--- config.mk ---
export PLATFORM = asap7
export DESIGN_NAME = ex_mem_register_flat
export DESIGN_NICKNAME = d
export VERILOG_FILES = /design/src/rtl/ex_mem_register_if.sv /design/src/rtl/ex_mem_register.sv /design/src/flat_wrapper.sv
export SDC_FILE = /design/constraint.sdc
export NUM_CORES = 1
export LEC_CHECK = 0
export ABC_AREA = 0
export BUFFER_PORTS_ARGS = -buffer_cell BUFx2_ASAP7_75t_R
export CAP_MARGIN = 20
export CORE_ASPECT_RATIO = 0.9
export CORE_MARGIN = 1
export CORE_UTILIZATION = 40
export CORNER = BC
export DETAILED_ROUTE_END_ITERATION = 16
export PLACE_DENSITY_LB_ADDON = 0.2
export SYNTH_ARGS = -nofsm -noshare
export SYNTH_HDL_FRONTEND = slang
export SYNTH_SLANG_ARGS = --single-unit
--- constraint.sdc ---
# times in ps, capacitances in fF
create_clock -name clk -period 641 [get_ports clk]
set_clock_uncertainty 20 [all_clocks]
set_input_delay 32.05 -clock clk [delete_from_list [all_inputs] [get_ports clk]]
set_output_delay 32.05 -clock clk [all_outputs]
set_load 1 [all_outputs]
--- src/rtl/ex_mem_register_if.sv ---
// rtl/ex_mem_register_if.sv - EX/MEM to MEM-stage handshake bus
interface ex_mem_register_if;
   logic        mem_valid;
   logic        mem_ready;
   logic [31:0] mem_addr;
   logic [31:0] mem_store_data;
   logic [4:0]  mem_dest;
   logic [3:0]  mem_ctrl;
   logic        mem_zero;

   modport master (
      output mem_valid,
      output mem_addr,
      output mem_store_data,
      output mem_dest,
      output mem_ctrl,
      output mem_zero,
      input  mem_ready
   );

   modport slave (
      input  mem_valid,
      input  mem_addr,
      input  mem_store_data,
      input  mem_dest,
      input  mem_ctrl,
      input  mem_zero,
      output mem_ready
   );
endinterface

--- src/rtl/ex_mem_register.sv ---
// rtl/ex_mem_register.sv - one-entry EX/MEM pipeline register with ALU-status traps
module ex_mem_register #(
   parameter int TRAP_EN = 1,
   parameter int CNT_W   = 16
) (
   input  logic                clk,
   input  logic                reset_n,
   input  logic [31:0]         ALU_result,
   input  logic [7:0]          ALU_status,
   input  logic                ex_valid,
   output logic                ex_ready,
   input  logic [31:0]         ex_store_data,
   input  logic [4:0]          ex_dest,
   input  logic [4:0]          ex_ctrl,
   input  logic                flush,
   ex_mem_register_if.master   mem,
   output logic                exc_valid,
   output logic [1:0]          exc_code,
   output logic [31:0]         exc_pc_tag,
   input  logic                exc_ack,
   output logic [CNT_W-1:0]    exc_count
);

   typedef enum logic [1:0] {EMPTY = 2'd0, FULL = 2'd1, TRAP = 2'd2} state_t;

   localparam logic TRAP_ON = (TRAP_EN != 0);

   state_t state;
   state_t state_next;

   logic accept;
   logic trap_ovf;
   logic trap_mis;
   logic trap_hit;
   logic trap_take;
   logic load_dp;
   logic unused_status;

   assign unused_status = ^{ALU_status[6], ALU_status[4], ALU_status[2:0]};

   // flush discards the incoming instruction, so it is never accepted nor trapped
   assign accept    = ex_valid & ex_ready & ~flush;
   assign trap_ovf  = TRAP_ON & ex_ctrl[4] & ALU_status[5];
   assign trap_mis  = TRAP_ON & (ex_ctrl[3] | ex_ctrl[2]) & ALU_status[3];
   assign trap_hit  = trap_ovf | trap_mis;
   assign trap_take = accept & trap_hit;
   assign load_dp   = accept & ~trap_hit;

   always_ff @(posedge clk) begin
      if (!reset_n) begin
         state <= EMPTY;
      end else begin
         state <= state_next;
      end
   end

   always_comb begin
      state_next = state;
      unique case (state)
         EMPTY: begin
            if (trap_take)    state_next = TRAP;
            else if (load_dp) state_next = FULL;
         end
         FULL: begin
            if (flush)                               state_next = EMPTY;
            else if (trap_take)                      state_next = TRAP;
            else if (load_dp)                        state_next = FULL;
            else if (mem.mem_valid & mem.mem_ready)  state_next = EMPTY;
         end
         TRAP: begin
            if (exc_ack) state_next = EMPTY;
         end
         default: state_next = EMPTY;
      endcase
   end

   always_comb begin
      ex_ready      = 1'b0;
      mem.mem_valid = 1'b0;
      exc_valid     = 1'b0;
      unique case (state)
         EMPTY: ex_ready = 1'b1;
         FULL: begin
            ex_ready      = mem.mem_ready;
            mem.mem_valid = 1'b1;
         end
         TRAP:    exc_valid = 1'b1;
         default: ex_ready  = 1'b0;
      endcase
   end

   always_ff @(posedge clk) begin
      if (!reset_n) begin
         mem.mem_addr       <= 32'd0;
         mem.mem_store_data <= 32'd0;
         mem.mem_dest       <= 5'd0;
         mem.mem_ctrl       <= 4'd0;
         mem.mem_zero       <= 1'b0;
         exc_code           <= 2'b00;
         exc_pc_tag         <= 32'd0;
         exc_count          <= '0;
      end else begin
         if (load_dp) begin
            mem.mem_addr       <= ALU_result;
            mem.mem_store_data <= ex_store_data;
            mem.mem_dest       <= ex_dest;
            mem.mem_ctrl       <= ex_ctrl[3:0];
            mem.mem_zero       <= ALU_status[7];
         end
         if (trap_take) begin
            exc_code   <= trap_ovf ? 2'b01 : 2'b10;
            exc_pc_tag <= ALU_result;
            if (exc_count != {CNT_W{1'b1}}) begin
               exc_count <= exc_count + CNT_W'(1);
            end
         end
      end
   end

endmodule
--- src/flat_wrapper.sv ---
// flat-port wrapper written by rule: the top's interface ports become plain ports
module ex_mem_register_flat 
#(
   parameter int TRAP_EN = 1,
   parameter int CNT_W   = 16
)
  (clk, reset_n, ALU_result, ALU_status, ex_valid, ex_ready, ex_store_data, ex_dest, ex_ctrl, flush, exc_valid, exc_code, exc_pc_tag, exc_ack, exc_count, mem_mem_valid, mem_mem_addr, mem_mem_store_data, mem_mem_dest, mem_mem_ctrl, mem_mem_zero, mem_mem_ready);
  ex_mem_register_if mem_i ();
  input  logic clk;
  input  logic reset_n;
  input  logic [31:0] ALU_result;
  input  logic [7:0] ALU_status;
  input  logic ex_valid;
  output logic ex_ready;
  input  logic [31:0] ex_store_data;
  input  logic [4:0] ex_dest;
  input  logic [4:0] ex_ctrl;
  input  logic flush;
  output logic exc_valid;
  output logic [1:0] exc_code;
  output logic [31:0] exc_pc_tag;
  input  logic exc_ack;
  output logic [CNT_W-1:0] exc_count;
  output wire logic [$bits(mem_i.mem_valid)-1:0] mem_mem_valid;
  output wire logic [$bits(mem_i.mem_addr)-1:0] mem_mem_addr;
  output wire logic [$bits(mem_i.mem_store_data)-1:0] mem_mem_store_data;
  output wire logic [$bits(mem_i.mem_dest)-1:0] mem_mem_dest;
  output wire logic [$bits(mem_i.mem_ctrl)-1:0] mem_mem_ctrl;
  output wire logic [$bits(mem_i.mem_zero)-1:0] mem_mem_zero;
  input wire logic [$bits(mem_i.mem_ready)-1:0] mem_mem_ready;
  assign mem_mem_valid = mem_i.mem_valid;
  assign mem_mem_addr = mem_i.mem_addr;
  assign mem_mem_store_data = mem_i.mem_store_data;
  assign mem_mem_dest = mem_i.mem_dest;
  assign mem_mem_ctrl = mem_i.mem_ctrl;
  assign mem_mem_zero = mem_i.mem_zero;
  assign mem_i.mem_ready = mem_mem_ready;
  ex_mem_register #(.TRAP_EN(TRAP_EN), .CNT_W(CNT_W)) u_core (.clk(clk), .reset_n(reset_n), .ALU_result(ALU_result), .ALU_status(ALU_status), .ex_valid(ex_valid), .ex_ready(ex_ready), .ex_store_data(ex_store_data), .ex_dest(ex_dest), .ex_ctrl(ex_ctrl), .flush(flush), .mem(mem_i), .exc_valid(exc_valid), .exc_code(exc_code), .exc_pc_tag(exc_pc_tag), .exc_ack(exc_ack), .exc_count(exc_count));
endmodule
# After elaboration in Yosys (flattened, before gate mapping)
# Index checks and enable logic that the tools add are counted.
# word_totals
ff_bits	126
out_inout_bits	127
elab_cells	42
# classes
n_addsub	1
eq_ne	6
mux	12
bitwise	11
reduce_logical	3
# ops
cell	count
16-bit by 1-bit adder with 16-bit output, second input constant	1
2-bit two-way mux	8
16-bit != test, second input constant	1
1-bit AND	7
2-bit one-hot mux with 3 select lines	1
5-bit by 2-bit != test with 1-bit output, second input constant	1
3-bit by 1-bit != test with 1-bit output, second input constant	1
3-bit AND reduction	1
2-bit by 1-bit == test with 1-bit output, second input constant	1
2-bit == test, second input constant	1
2-bit logical NOT	1
1-bit two-way mux	2
2-bit != test, second input constant	1
1-bit NOT	2
1-bit bitwise OR	2
1-bit one-hot mux with 2 select lines	1
2-bit AND reduction	1

# Depth between registers and ports, before layout
# Gate-level depths: netlist of the first run.
# logic_depth
depth_word	9
depth_mapped	8
mapped_depth_nobuf	5

# Worst setup path before layout of the first run
# Ideal clock, no wire load.
# synth_timing
path_type	register -> register
from	register u_core.exc_count[0]
to	register u_core.exc_count[11]
setup_time_ps	10.1
arrival_ps	209.8
path_slack_ps	401.1
path_stages_with_launch	7
n_path_buf	1
path_cell_list	DFFHQNx1 > OR3x1 > OR5x1 > OR4x1 > BUFx6f > OR3x1 > OA211x2
# synth_via
elab_chain_len	2
word_cells_on_any_way	3
classes_between	1 x add/sub; 1 x eq/ne; 1 x reduce/logical
# synth_lines
item	line_no	rtl
start, declared	ex_mem_register.sv:21	output logic [CNT_W-1:0] exc_count
start signal, assigned	ex_mem_register.sv:114	exc_count <= exc_count + CNT_W'(1);
branches (longest 2 deep; another with 16-bit by 1-bit adder with 16-bit output)	n/a	
# Several ways; the timed one is not identified.
# A chain may end at the register's enable or synchronous reset.

# Worst setup path after layout of the first run
# layout_timing
from	register u_core.state[0]
to	register u_core.mem.mem_addr[27] (netlist name)
# layout_via
elab_chain_len	5
word_cells_on_any_way	6
classes_between	1 x eq/ne; 1 x mux; 3 x bitwise; 1 x reduce/logical
# layout_lines
item	line_no	rtl
start, declared	ex_mem_register.sv:28	state_t state;
start signal, assigned	ex_mem_register.sv:53	state <= state_next;
2-bit by 1-bit == test with 1-bit output / 2-bit logical NOT (equally long branches)	ex_mem_register.sv:81	unique case (state)
1-bit one-hot mux with 2 select lines *	ex_mem_register.sv:81	
1-bit AND * (2 in a row)	ex_mem_register.sv:42	assign accept = ex_valid & ex_ready & ~flush;
1-bit AND *	ex_mem_register.sv:47	assign load_dp = accept & ~trap_hit;
# Mark *: on every way between the ends. The rest lies on a longest branch, timed or not.

==> reports/qor.yml, run 1 <==
via_per_inst: 6.43
crit_slowest_cell: "NAND2x2"
syn_inst: 596
drt_iter0_drc: 180
slew_violations: 0
syn-cell-area_um2: 76.3
report.power.total_mw: 0.811
cts_tree: "built"
fp.coreArea_um2: 188
dr.pass1.iters: 4
utilization_pct: 61.8
drive_gt1_share_pct: 60.9
pwr-share-clk_pct: 42.2
finalHoldViolations: 0
io_buffers: 209
clock_latency_ps: 61
hold_ws_ps: 1.43
internal_power_mw: 0.610
crit_path_start_kind: "register"
area_delta_synth_final_pct: 52.5
crit_chain: "OA21x2 > AND3x2 > NAND2x2 > OA211x2 > BUFx2"
fin_tns_setup_ps: 0
hold_class: "primary input to register"
grt_max_degree: 76
setup_viol: 0
synth_cell_types: 25
place_ws_ps: 267
dr_total_vias: 7417
fmax_mhz: 2630
path_class: "register to register"
cts_max_path_buffers: 2
path_clk_slew_ps: 11
drc: 0
synth_area_leaders: "DFFHQNx1 (48%), OA211x2 (17%), AO21x1 (13%), INVx1 (7.3%), BUFx2 (4.4%)"
wl_per_cell_um: 1.87
ctsRootBufferMaster: "BUFx4"
yosys_warnings: 1
cp_data_arrival_time_ps: 415
switching_share_pct: 24.8
die_x_um: 16.6
pwr-share-comb_pct: 17.9
status: "finished clean"
overflow: 0
antenna_left: 0
hpwl_um: 1320
ys_seq_area_share_pct: 48.2
slew-limit-headroom_pct: 27.9
gp_congestion: 0.551
avgSynthCellArea_um2: 0.128
grt_pass1_vias: 6900
path_max_fanout: 75
cts_buffers: 17
wl_m2_um: 783
h-tree-depth: 4
cp.required_ps: 676
rows: 48
tightest_slew_ps: 231
cts_sinks: 126
start_util_pct: 40.5
worstPathBufferInverterCount: 1
wl_um: 2150
grt_pass1_wl_um: 3290
period_share_pct: 59.3
fin_ws_ps: 261
yosysTopAreaCellShare_pct: 48.2
max_cap_viol_count: 0
track_usage_pct: 10.0
pwr-share-seq_pct: 39.9
peakVddDrop_v: 0.00234
ys_ff_latch: 126
synth_fp_nets: 684
leakage_nw: 74.9
p_switching_mw: 0.201
period_needed_ps: 380
rsz0062_at_grt: "false"
diodes: 0
final_nets: 1132
pin_count: 215
critical-path-top-delay-family: "simple AND/OR/NAND/NOR gates"
fp.dieH_um: 15.1
cts_setup_buffers: 0
yosys.area.top_type: "DFFHQNx1"
m4_length_um: 192
cts_resized: 0
critPathMaxStageDelay_ps: 96
cts_hold_buffers: 179
wl_m3_um: 1050
dieArea_um2: 250
powerDensity_nw_per_um2: 6970
endpoint_kind: "register"
## per-stage QoR
step / area [µm²] / instances
finish: 116 / 1153
global route: 116 / 1153
CTS: 110 / 1066
detailed placement: 91.6 / 855
global placement: 90.7 / 852
floorplan: 76.3 / 596
## tightest hold or removal path, stage by stage
cell and delay (ps):
BUFx2 11, NAND3x1 11, AOI211x1 22, AOI211x1 16
## cell families (layout without fill, tap and decap cells)
family	count (synthesis)	after routing	share of synthesized area [%]
buf+inv	179	640	12.4
flops	126	126	48.2
simple gates	48	48	6.12
compound gates	241	241	32.9
xor+xnor	2	2	0.420
## cell type report
type,count,area [µm²]
Fill cell,922,71.9
Sequential cell,126,36.7
Timing Repair Buffer,480,35.6
Multi-Input combinational cell,291,30.2
Inverter,128,5.60
Clock buffer,22,4.51
Tap cell,96,2.80
Clock inverter,10,0.889
## synth_stat cells (all sizes together)
library cell / count
AND2: 6
AND3: 8
AO21: 111
AO211: 1
AOI21: 3
AOI211: 3
BUF: 51
DFFHQN: 126
INV: 128
NAND2: 4
NAND3: 1
NOR2: 5
NOR3: 2
OA21: 4
OA211: 112
OAI21: 7
OR2: 3
OR3: 7
OR4: 9
OR5: 3
XNOR2: 2
## worst paths after layout
check | start | cells past startpoint | end | slack [ps]
worst min register to register | u_core.exc_count[7] | 2 | u_core.exc_count[7] | 31
worst min-delay path | ex_valid | 4 | u_core.exc_count[4] | 1
worst max register to register | u_core.state[0] | 5 | u_core.mem.mem_addr[27] | 261
worst max-delay path | u_core.state[0] | 5 | u_core.mem.mem_addr[27] | 261
## power groups by stage
stage / Clock [mW] / Combinational (mW) / Sequential [mW]
finish: 0.342 / 0.145 / 0.324
global route: 0.354 / 0.152 / 0.324
CTS: 0.344 / 0.132 / 0.324
detailed placement: 0 / 0.108 / 0.333
global placement: 0 / 0.105 / 0.333
floorplan: 0 / 0.0730 / 0.332
## routing by layer
metal / vias to the layer above / GRT usage [%] / share of wire, %
M2: 3877 / 21.4 / 36
M7: - / 0 / 0
M5: 0 / 4.15 / 5.9
M3: 484 / 19.8 / 49
M6: 0 / 0 / 0
M4: 138 / 3.47 / 8.9
M1: 2918 / - / -
## placed cells by master (no fill, tap or decap), drive strengths merged, types with 4 or more instances in the layout
master,count
AND2,6
AND3,8
AO21,111
BUF,502
DFFHQN,126
INV,138
NAND2,4
NOR2,5
OA21,4
OA211,112
OAI21,7
OR3,7
OR4,9
## sequential cells by signal (all words and copies together), names as in the netlist
name                       cells
u_core.exc_count              16
u_core.state                   2
u_core.mem.mem_ctrl            4
u_core.exc_pc_tag             32
u_core.mem.mem_addr           32
u_core.exc_code                2
u_core.mem.mem_zero            1
u_core.mem.mem_store_data     32
u_core.mem.mem_dest            5
(Power assumes the default switching activity.)
==> inputs of run 2 (changes only) <==
--- a/config.mk
+++ b/config.mk
@@ -5,7 +5,7 @@
 export SDC_FILE = /design/constraint.sdc
 export NUM_CORES = 1
 export LEC_CHECK = 0
-export ABC_AREA = 0
+export ABC_AREA = 1
 export BUFFER_PORTS_ARGS = -buffer_cell BUFx2_ASAP7_75t_R
 export CAP_MARGIN = 20
 export CORE_ASPECT_RATIO = 0.9
==> constraint.sdc (replaced) <==
# times in ps, capacitances in fF
create_clock -name clk -period 341 [get_ports clk]
set_clock_uncertainty 20 [all_clocks]
set_input_delay 17.05 -clock clk [delete_from_list [all_inputs] [get_ports clk]]
set_output_delay 17.05 -clock clk [all_outputs]
set_load 1 [all_outputs]
==> reports/qor.yml, run 2 <==
status: "finished clean"
crit_path_start_kind: "register"
endpoint_kind: "register"
yosysMostFrequentCell: "INVx1"
syn_inst: 633  # +6.2%
instances_no_fill: 1293  # +12%
avgSynthCellArea_um2: 0.129  # +0.45%
cts_buffers: 17  # unchanged
synth_cell_types: 27  # +8.0%
cts_tree: "built"
hold_class: "primary input to register"
final_nets: 1271  # +12%
antenna_left: 0  # unchanged
period_share_pct: 77.4  # +18 points
via_per_inst: 5.92  # -7.9%
wl_per_cell_um: 1.73  # -7.1%
dp_cells: 908  # +6.2%
cts_setup_buffers: 0  # unchanged
fin_tns_setup_ps: 0  # unchanged
cts_sinks: 126  # unchanged
synth_commonest_cells: "INVx1 (134), DFFHQNx1 (126), NAND2x1 (103)"
grt_max_degree: 95  # +25%
fp.dieH_um: 15.5  # +2.9%
die_x_um: 17.0  # +2.9%
yosys_warnings: 1  # unchanged
powerDensity_nw_per_um2: 12000  # +72%
diodes: 0  # unchanged
cts_max_path_buffers: 2  # unchanged
slew-limit-headroom_pct: 47.8  # +20 points
rows: 49  # +2.1%
ctsRootBufferMaster: "BUFx4"
grt_pass1_vias: 6690  # -3.0%
path_clk_slew_ps: 11  # about the same
tightest_slew_ps: 167  # -63.6 ps
cp.required_ps: 376  # -300 ps
pin_count: 215  # unchanged
syn-cell-area_um2: 81.4  # +6.7%
peakVddDrop_v: 0.00436  # +87%
finalHoldViolations: 0  # unchanged
dr.pass1.iters: 3  # -1
slew_violations: 0  # unchanged
path_max_fanout: 94  # +25%
synth_fp_nets: 721  # +5.4%
m4_length_um: 266  # +39%
rsz0062_at_grt: "false"
h-tree-depth: 4  # unchanged
crit_slowest_cell: "DFFHQNx1"
synth_async_sr_flop_share_pct: 0  # unchanged
wl_m3_um: 1060  # +0.76%
ys.flop_type: "DFFHQNx1"
max_cap_viol_count: 0  # unchanged
fp.coreArea_um2: 198  # +5.1%
yosys.area.top_type: "DFFHQNx1"
drt_iter0_drc: 87  # -52%
wl_um: 2240  # +4.2%
drive_gt1_share_pct: 64.3  # +3.3 points
cts_resized: 0  # unchanged
hold_ws_ps: 2.84  # +1.41 ps
final_cell_mix: "BUFx2 (568), INVx1 (134), DFFHQNx1 (126), NAND2x1 (103), OA211x2 (76)"
setup_viol: 0  # unchanged
period_needed_ps: 264  # -116 ps
hpwl_um: 1290  # -2.9%
synth_area_leaders: "DFFHQNx1 (45%), NAND2x1 (11%), OA211x2 (11%), OA21x2 (8.3%), INVx1 (7.2%)"
dieArea_um2: 265  # +5.8%
drc: 0  # unchanged
crit_chain: "OAI21x1 > NOR2x2 > NAND2x2 > BUFx6f > NAND2x1 > OA211x2 > BUFx2"
dr_total_vias: 7657  # +3.2%
gp_congestion: 0.526  # -4.5%
ys_ff_latch: 126  # unchanged
top_regs: "u_core.exc_pc_tag (32), u_core.mem.mem_addr (32), u_core.mem.mem_store_data (32)"
cp_data_arrival_time_ps: 299  # -116 ps
ys_seq_area_share_pct: 45.1  # -3.0 points
start_util_pct: 41.1  # +0.61 points
utilization_pct: 64.1  # +2.3 points
grt_pass1_wl_um: 3170  # -3.8%
track_usage_pct: 9.18  # -0.82 points
area_delta_synth_final_pct: 55.9
clock_latency_ps: 61  # about the same
wl_m2_um: 822  # +5.0%
overflow: 0  # unchanged
yosysTopAreaCellShare_pct: 45.1  # -3.0 points
critPathMaxStageDelay_ps: 46  # -49 ps
io_buffers: 209  # unchanged
leakage_nw: 79.6  # +6.3%
path_class: "register to register"
final_common_cell: "BUFx2"
fmax_mhz: 3790  # +44%
[run 2: cell types whose count changed in the layout (fill, tap and decap cells not counted), moves of 7 or more]
cell     change
AO21x1     -107
OA21x2      +62
BUFx2       +93
OA211x2     -36
OR4x1        -7
NAND2x1    +100
AOI21x1     +12
NOR2x1      +19
[run 2: where the power goes]
part | total, mW | switching [mW] | internal (mW)
clock | 0.624 | 0.226 | 0.398
combinational | 0.278 | 0.110 | 0.168
sequential | 0.620 | 0.0183 | 0.602
total | 1.52 | 0.354 | 1.17
[run 2: metal layers]
metal  track usage, %  part of all wire (%)
M2               20.5                    37
M5               3.08                   4.2
M4               4.66                    12
M3               17.0                    47
M7                  0                     0
M6                  0                     0
[run 2: cells by family (layout without fill, tap and decap cells)]
kind of cell | after synthesis | after routing | synth area share, %
xor gates and xnor gates | 5 | 5 | 1.00
DFF | 126 | 126 | 45.1
AOI/OAI and AO/OA | 170 | 170 | 23.0
buffers and inverters | 177 | 739 | 12.7
and+or+nand+nor | 155 | 155 | 18.1
[run 2: worst max-delay path: cells and delay by family (launching register included)]
family,cells,cell delay (ps)
compound gates,2,54
simple gates,3,46
buf+inv,2,48
flops,1,46
[run 2: layout make-up]
| type | count | area, µm² |
|---|---|---|
| fill | 903 | 71.0 |
| timing repair buffer | 570 | 41.7 |
| sequential | 126 | 36.7 |
| multi-input combinational | 330 | 34.3 |
| inverter | 138 | 6.12 |
| clock buffer | 28 | 4.99 |
| tap | 98 | 2.86 |
| clock inverter | 3 | 0.219 |
[run 2: final timing paths]
| kind | start | end | slack [ps] | cells past startpoint |
|---|---|---|---|---|
| worst max-delay path | u_core.state[0] | u_core.mem.mem_store_data[25] | 77 | 7 |
| worst min-delay path | reset_n | u_core.exc_pc_tag[7] | 3 | 3 |
| worst max register to register | u_core.state[0] | u_core.mem.mem_store_data[25] | 77 | 7 |
| worst min register to register | u_core.exc_count[15] | u_core.exc_count[15] | 17 | 1 |
[run 2: what timing repair did]
action,in CTS,in global routing
setup endpoints to repair,0,0
hold endpoints to repair,111,111
hold buffers,189,165
[run 2: stage by stage]
stage / instance area (µm²) / worst slack, ps / power [mW]
2_1_floorplan: 81.4 / 135 / 0.758
3_3_place_gp: 95.9 / 86.5 / 0.816
3_5_place_dp: 95.9 / 85.1 / 0.818
4_1_cts: 115 / 87.3 / 1.48
5_1_grt: 127 / 56.4 / 1.56
6_report: 127 / 77.1 / 1.52
==> inputs of run 3 (changes only) <==
==> constraint.sdc (replaced) <==
# times in ps, capacitances in fF
create_clock -name clk -period 260 [get_ports clk]
set_clock_uncertainty 20 [all_clocks]
set_input_delay 13 -clock clk [delete_from_list [all_inputs] [get_ports clk]]
set_output_delay 13 -clock clk [all_outputs]
set_load 1 [all_outputs]
==> reports/qor.yml, run 3 (synthesized netlist as in run 2, its figures left out) <==
status: "finished clean"
instances_no_fill: 1334  # +3.2%
io_buffers: 209  # unchanged
period_needed_ps: 244  # -20.1 ps
slew-limit-headroom_pct: 55.0  # +7.2 points
start_util_pct: 41.1  # unchanged
clock_latency_ps: 62  # about the same
dieArea_um2: 265  # unchanged
h-tree-depth: 4  # unchanged
cp_data_arrival_time_ps: 279  # -19 ps
via_per_inst: 5.96  # +0.70%
cts_sinks: 126  # unchanged
wl_m3_um: 1220  # +16%
crit_slowest_cell: "DFFHQNx1"
wl_um: 2430  # +8.4%
final_nets: 1311  # +3.1%
hold_end: "u_core.mem.mem_dest[4]"
area_delta_synth_final_pct: 61.1
max_cap_viol_count: 0  # unchanged
fp.coreArea_um2: 198  # unchanged
cp.required_ps: 296  # -80 ps
critPathMaxStageDelay_ps: 48  # +2 ps
drive_gt1_share_pct: 65.5  # +1.2 points
diodes: 0  # unchanged
tightest_slew_ps: 144  # -23.0 ps
setup_viol: 0  # unchanged
gp_congestion: 0.529  # +0.49%
rows: 49  # unchanged
slew_violations: 0  # unchanged
cts_resized: 0  # unchanged
wl_per_cell_um: 1.82  # +5.1%
r2r_start: "u_core.state[0]"
overflow: 0  # unchanged
n_fill_cell: 885  # -2.0%
utilization_pct: 66.3  # +2.1 points
cts_buffers: 17  # unchanged
peakVddDrop_v: 0.00699  # +60%
path_max_fanout: 22  # -77%
cts_hold_buffers: 192  # +1.6%
fmax_mhz: 4100  # +8.3%
pin_count: 215  # unchanged
r2r_slack_ps: 16  # -61 ps
cts_max_path_buffers: 2  # unchanged
path_class: "register to register"
final_common_cell: "BUFx2"
track_usage_pct: 9.27  # +0.089 points
hpwl_um: 1330  # +3.7%
hp-start: "ex_dest[4]"
place_ws_ps: 17.0  # -68.0 ps
worstPathBufferInverterCount: 2  # unchanged
grt_max_degree: 63  # -34%
finalHoldViolations: 0  # unchanged
fin_tns_setup_ps: 0  # unchanged
antenna_left: 0  # unchanged
dr_total_vias: 7955  # +3.9%
cts_tree: "built"
endpoint_kind: "register"
path_clk_slew_ps: 13  # +2 ps
worst-r2r-cell-count: 6  # -1
ctsRootBufferMaster: "BUFx4"
wl_m2_um: 851  # +3.5%
fin_ws_ps: 16.3  # -60.9 ps
leakage_nw: 83.2  # +4.5%
r2r-end: "u_core.exc_pc_tag[20]"
hold_class: "primary input to register"
m4_length_um: 254  # -4.5%
dr.pass1.iters: 4  # +1
whs_path_depth: 6  # +3
drc: 0  # unchanged
period_share_pct: 93.7  # +16 points
top_regs: "u_core.exc_pc_tag (32), u_core.mem.mem_addr (32), u_core.mem.mem_store_data (32)"
die_x_um: 17.0  # unchanged
dp_cells: 913  # +0.55%
hold_ws_ps: 2.28  # -0.558 ps
powerDensity_nw_per_um2: 16500  # +38%
grt_pass1_vias: 6826  # +2.0%
fp.dieH_um: 15.5  # unchanged
critical-path-top-delay-family: "buffers and inverters"
final_cell_area_um2: 131  # +3.3%
grt_pass1_wl_um: 3190  # +0.73%
report.power.total_mw: 2.17  # +42%
place_area_um2: 96.5  # +0.58%
drt_iter0_drc: 100  # +15%
crit_chain: "OAI21x1 > NOR2x2 > NAND2x2 > INVx2 > BUFx3 > OA21x2"
crit_path_start_kind: "register"
cts_setup_buffers: 0  # unchanged
rsz0062_at_grt: "false"
final_cell_mix: "BUFx2 (602), INVx1 (134), DFFHQNx1 (126), NAND2x1 (103), OA211x2 (76)"
==> run 3: worst max path at each step <==
| stage | cells past startpoint | startpoint | slack, ps | end |
|---|---|---|---|---|
| 2_1_floorplan | 7 | u_core.exc_count[0] | 54 | u_core.exc_count[11] |
| 5_1_grt | 8 | u_core.state[0] | 6 | u_core.exc_code[1] |
| 6_report | 6 | u_core.state[0] | 16 | u_core.exc_pc_tag[20] |
| 3_3_place_gp | 8 | u_core.state[0] | 19 | u_core.exc_count[14] |
| 3_5_place_dp | 8 | u_core.state[0] | 17 | u_core.exc_count[14] |
| 4_1_cts | 6 | u_core.state[0] | 21 | u_core.exc_pc_tag[20] |
==> run 3: metal layers <==
metal,up-vias,track usage [%],share of wire (%)
M6,0,0,0
M3,521,17.8,50
M2,4143,20.4,35
M5,0,2.99,4.1
M4,121,4.26,10
M7,-,0,0
M1,3170,-,-
==> run 3: where the power goes <==
| group | switching, mW | leakage, nW | total, mW | internal, mW |
|---|---|---|---|---|
| sequential | 0.0245 | 20.6 | 0.813 | 0.789 |
| clock | 0.320 | 5.98 | 0.976 | 0.656 |
| combinational | 0.150 | 56.6 | 0.380 | 0.230 |
==> run 3: area by class of cell <==
| cell class | count | area (µm²) | area share, % |
|---|---|---|---|
| multi-input combinational | 330 | 34.3 | 26.1 |
| clock inverter | 4 | 0.321 | 0.245 |
| clock buffer | 28 | 5.99 | 4.57 |
| sequential | 126 | 36.7 | 28.0 |
| inverter | 138 | 6.12 | 4.67 |
| timing repair buffer | 610 | 44.8 | 34.2 |
| tap | 98 | 2.86 | 2.18 |
==> run 3: tightest hold or removal path: stages <==
cell,delay [ps]
BUFx2,10
BUFx2,12
BUFx2,12
BUFx2,12
OA211x2,21
BUFx2,13
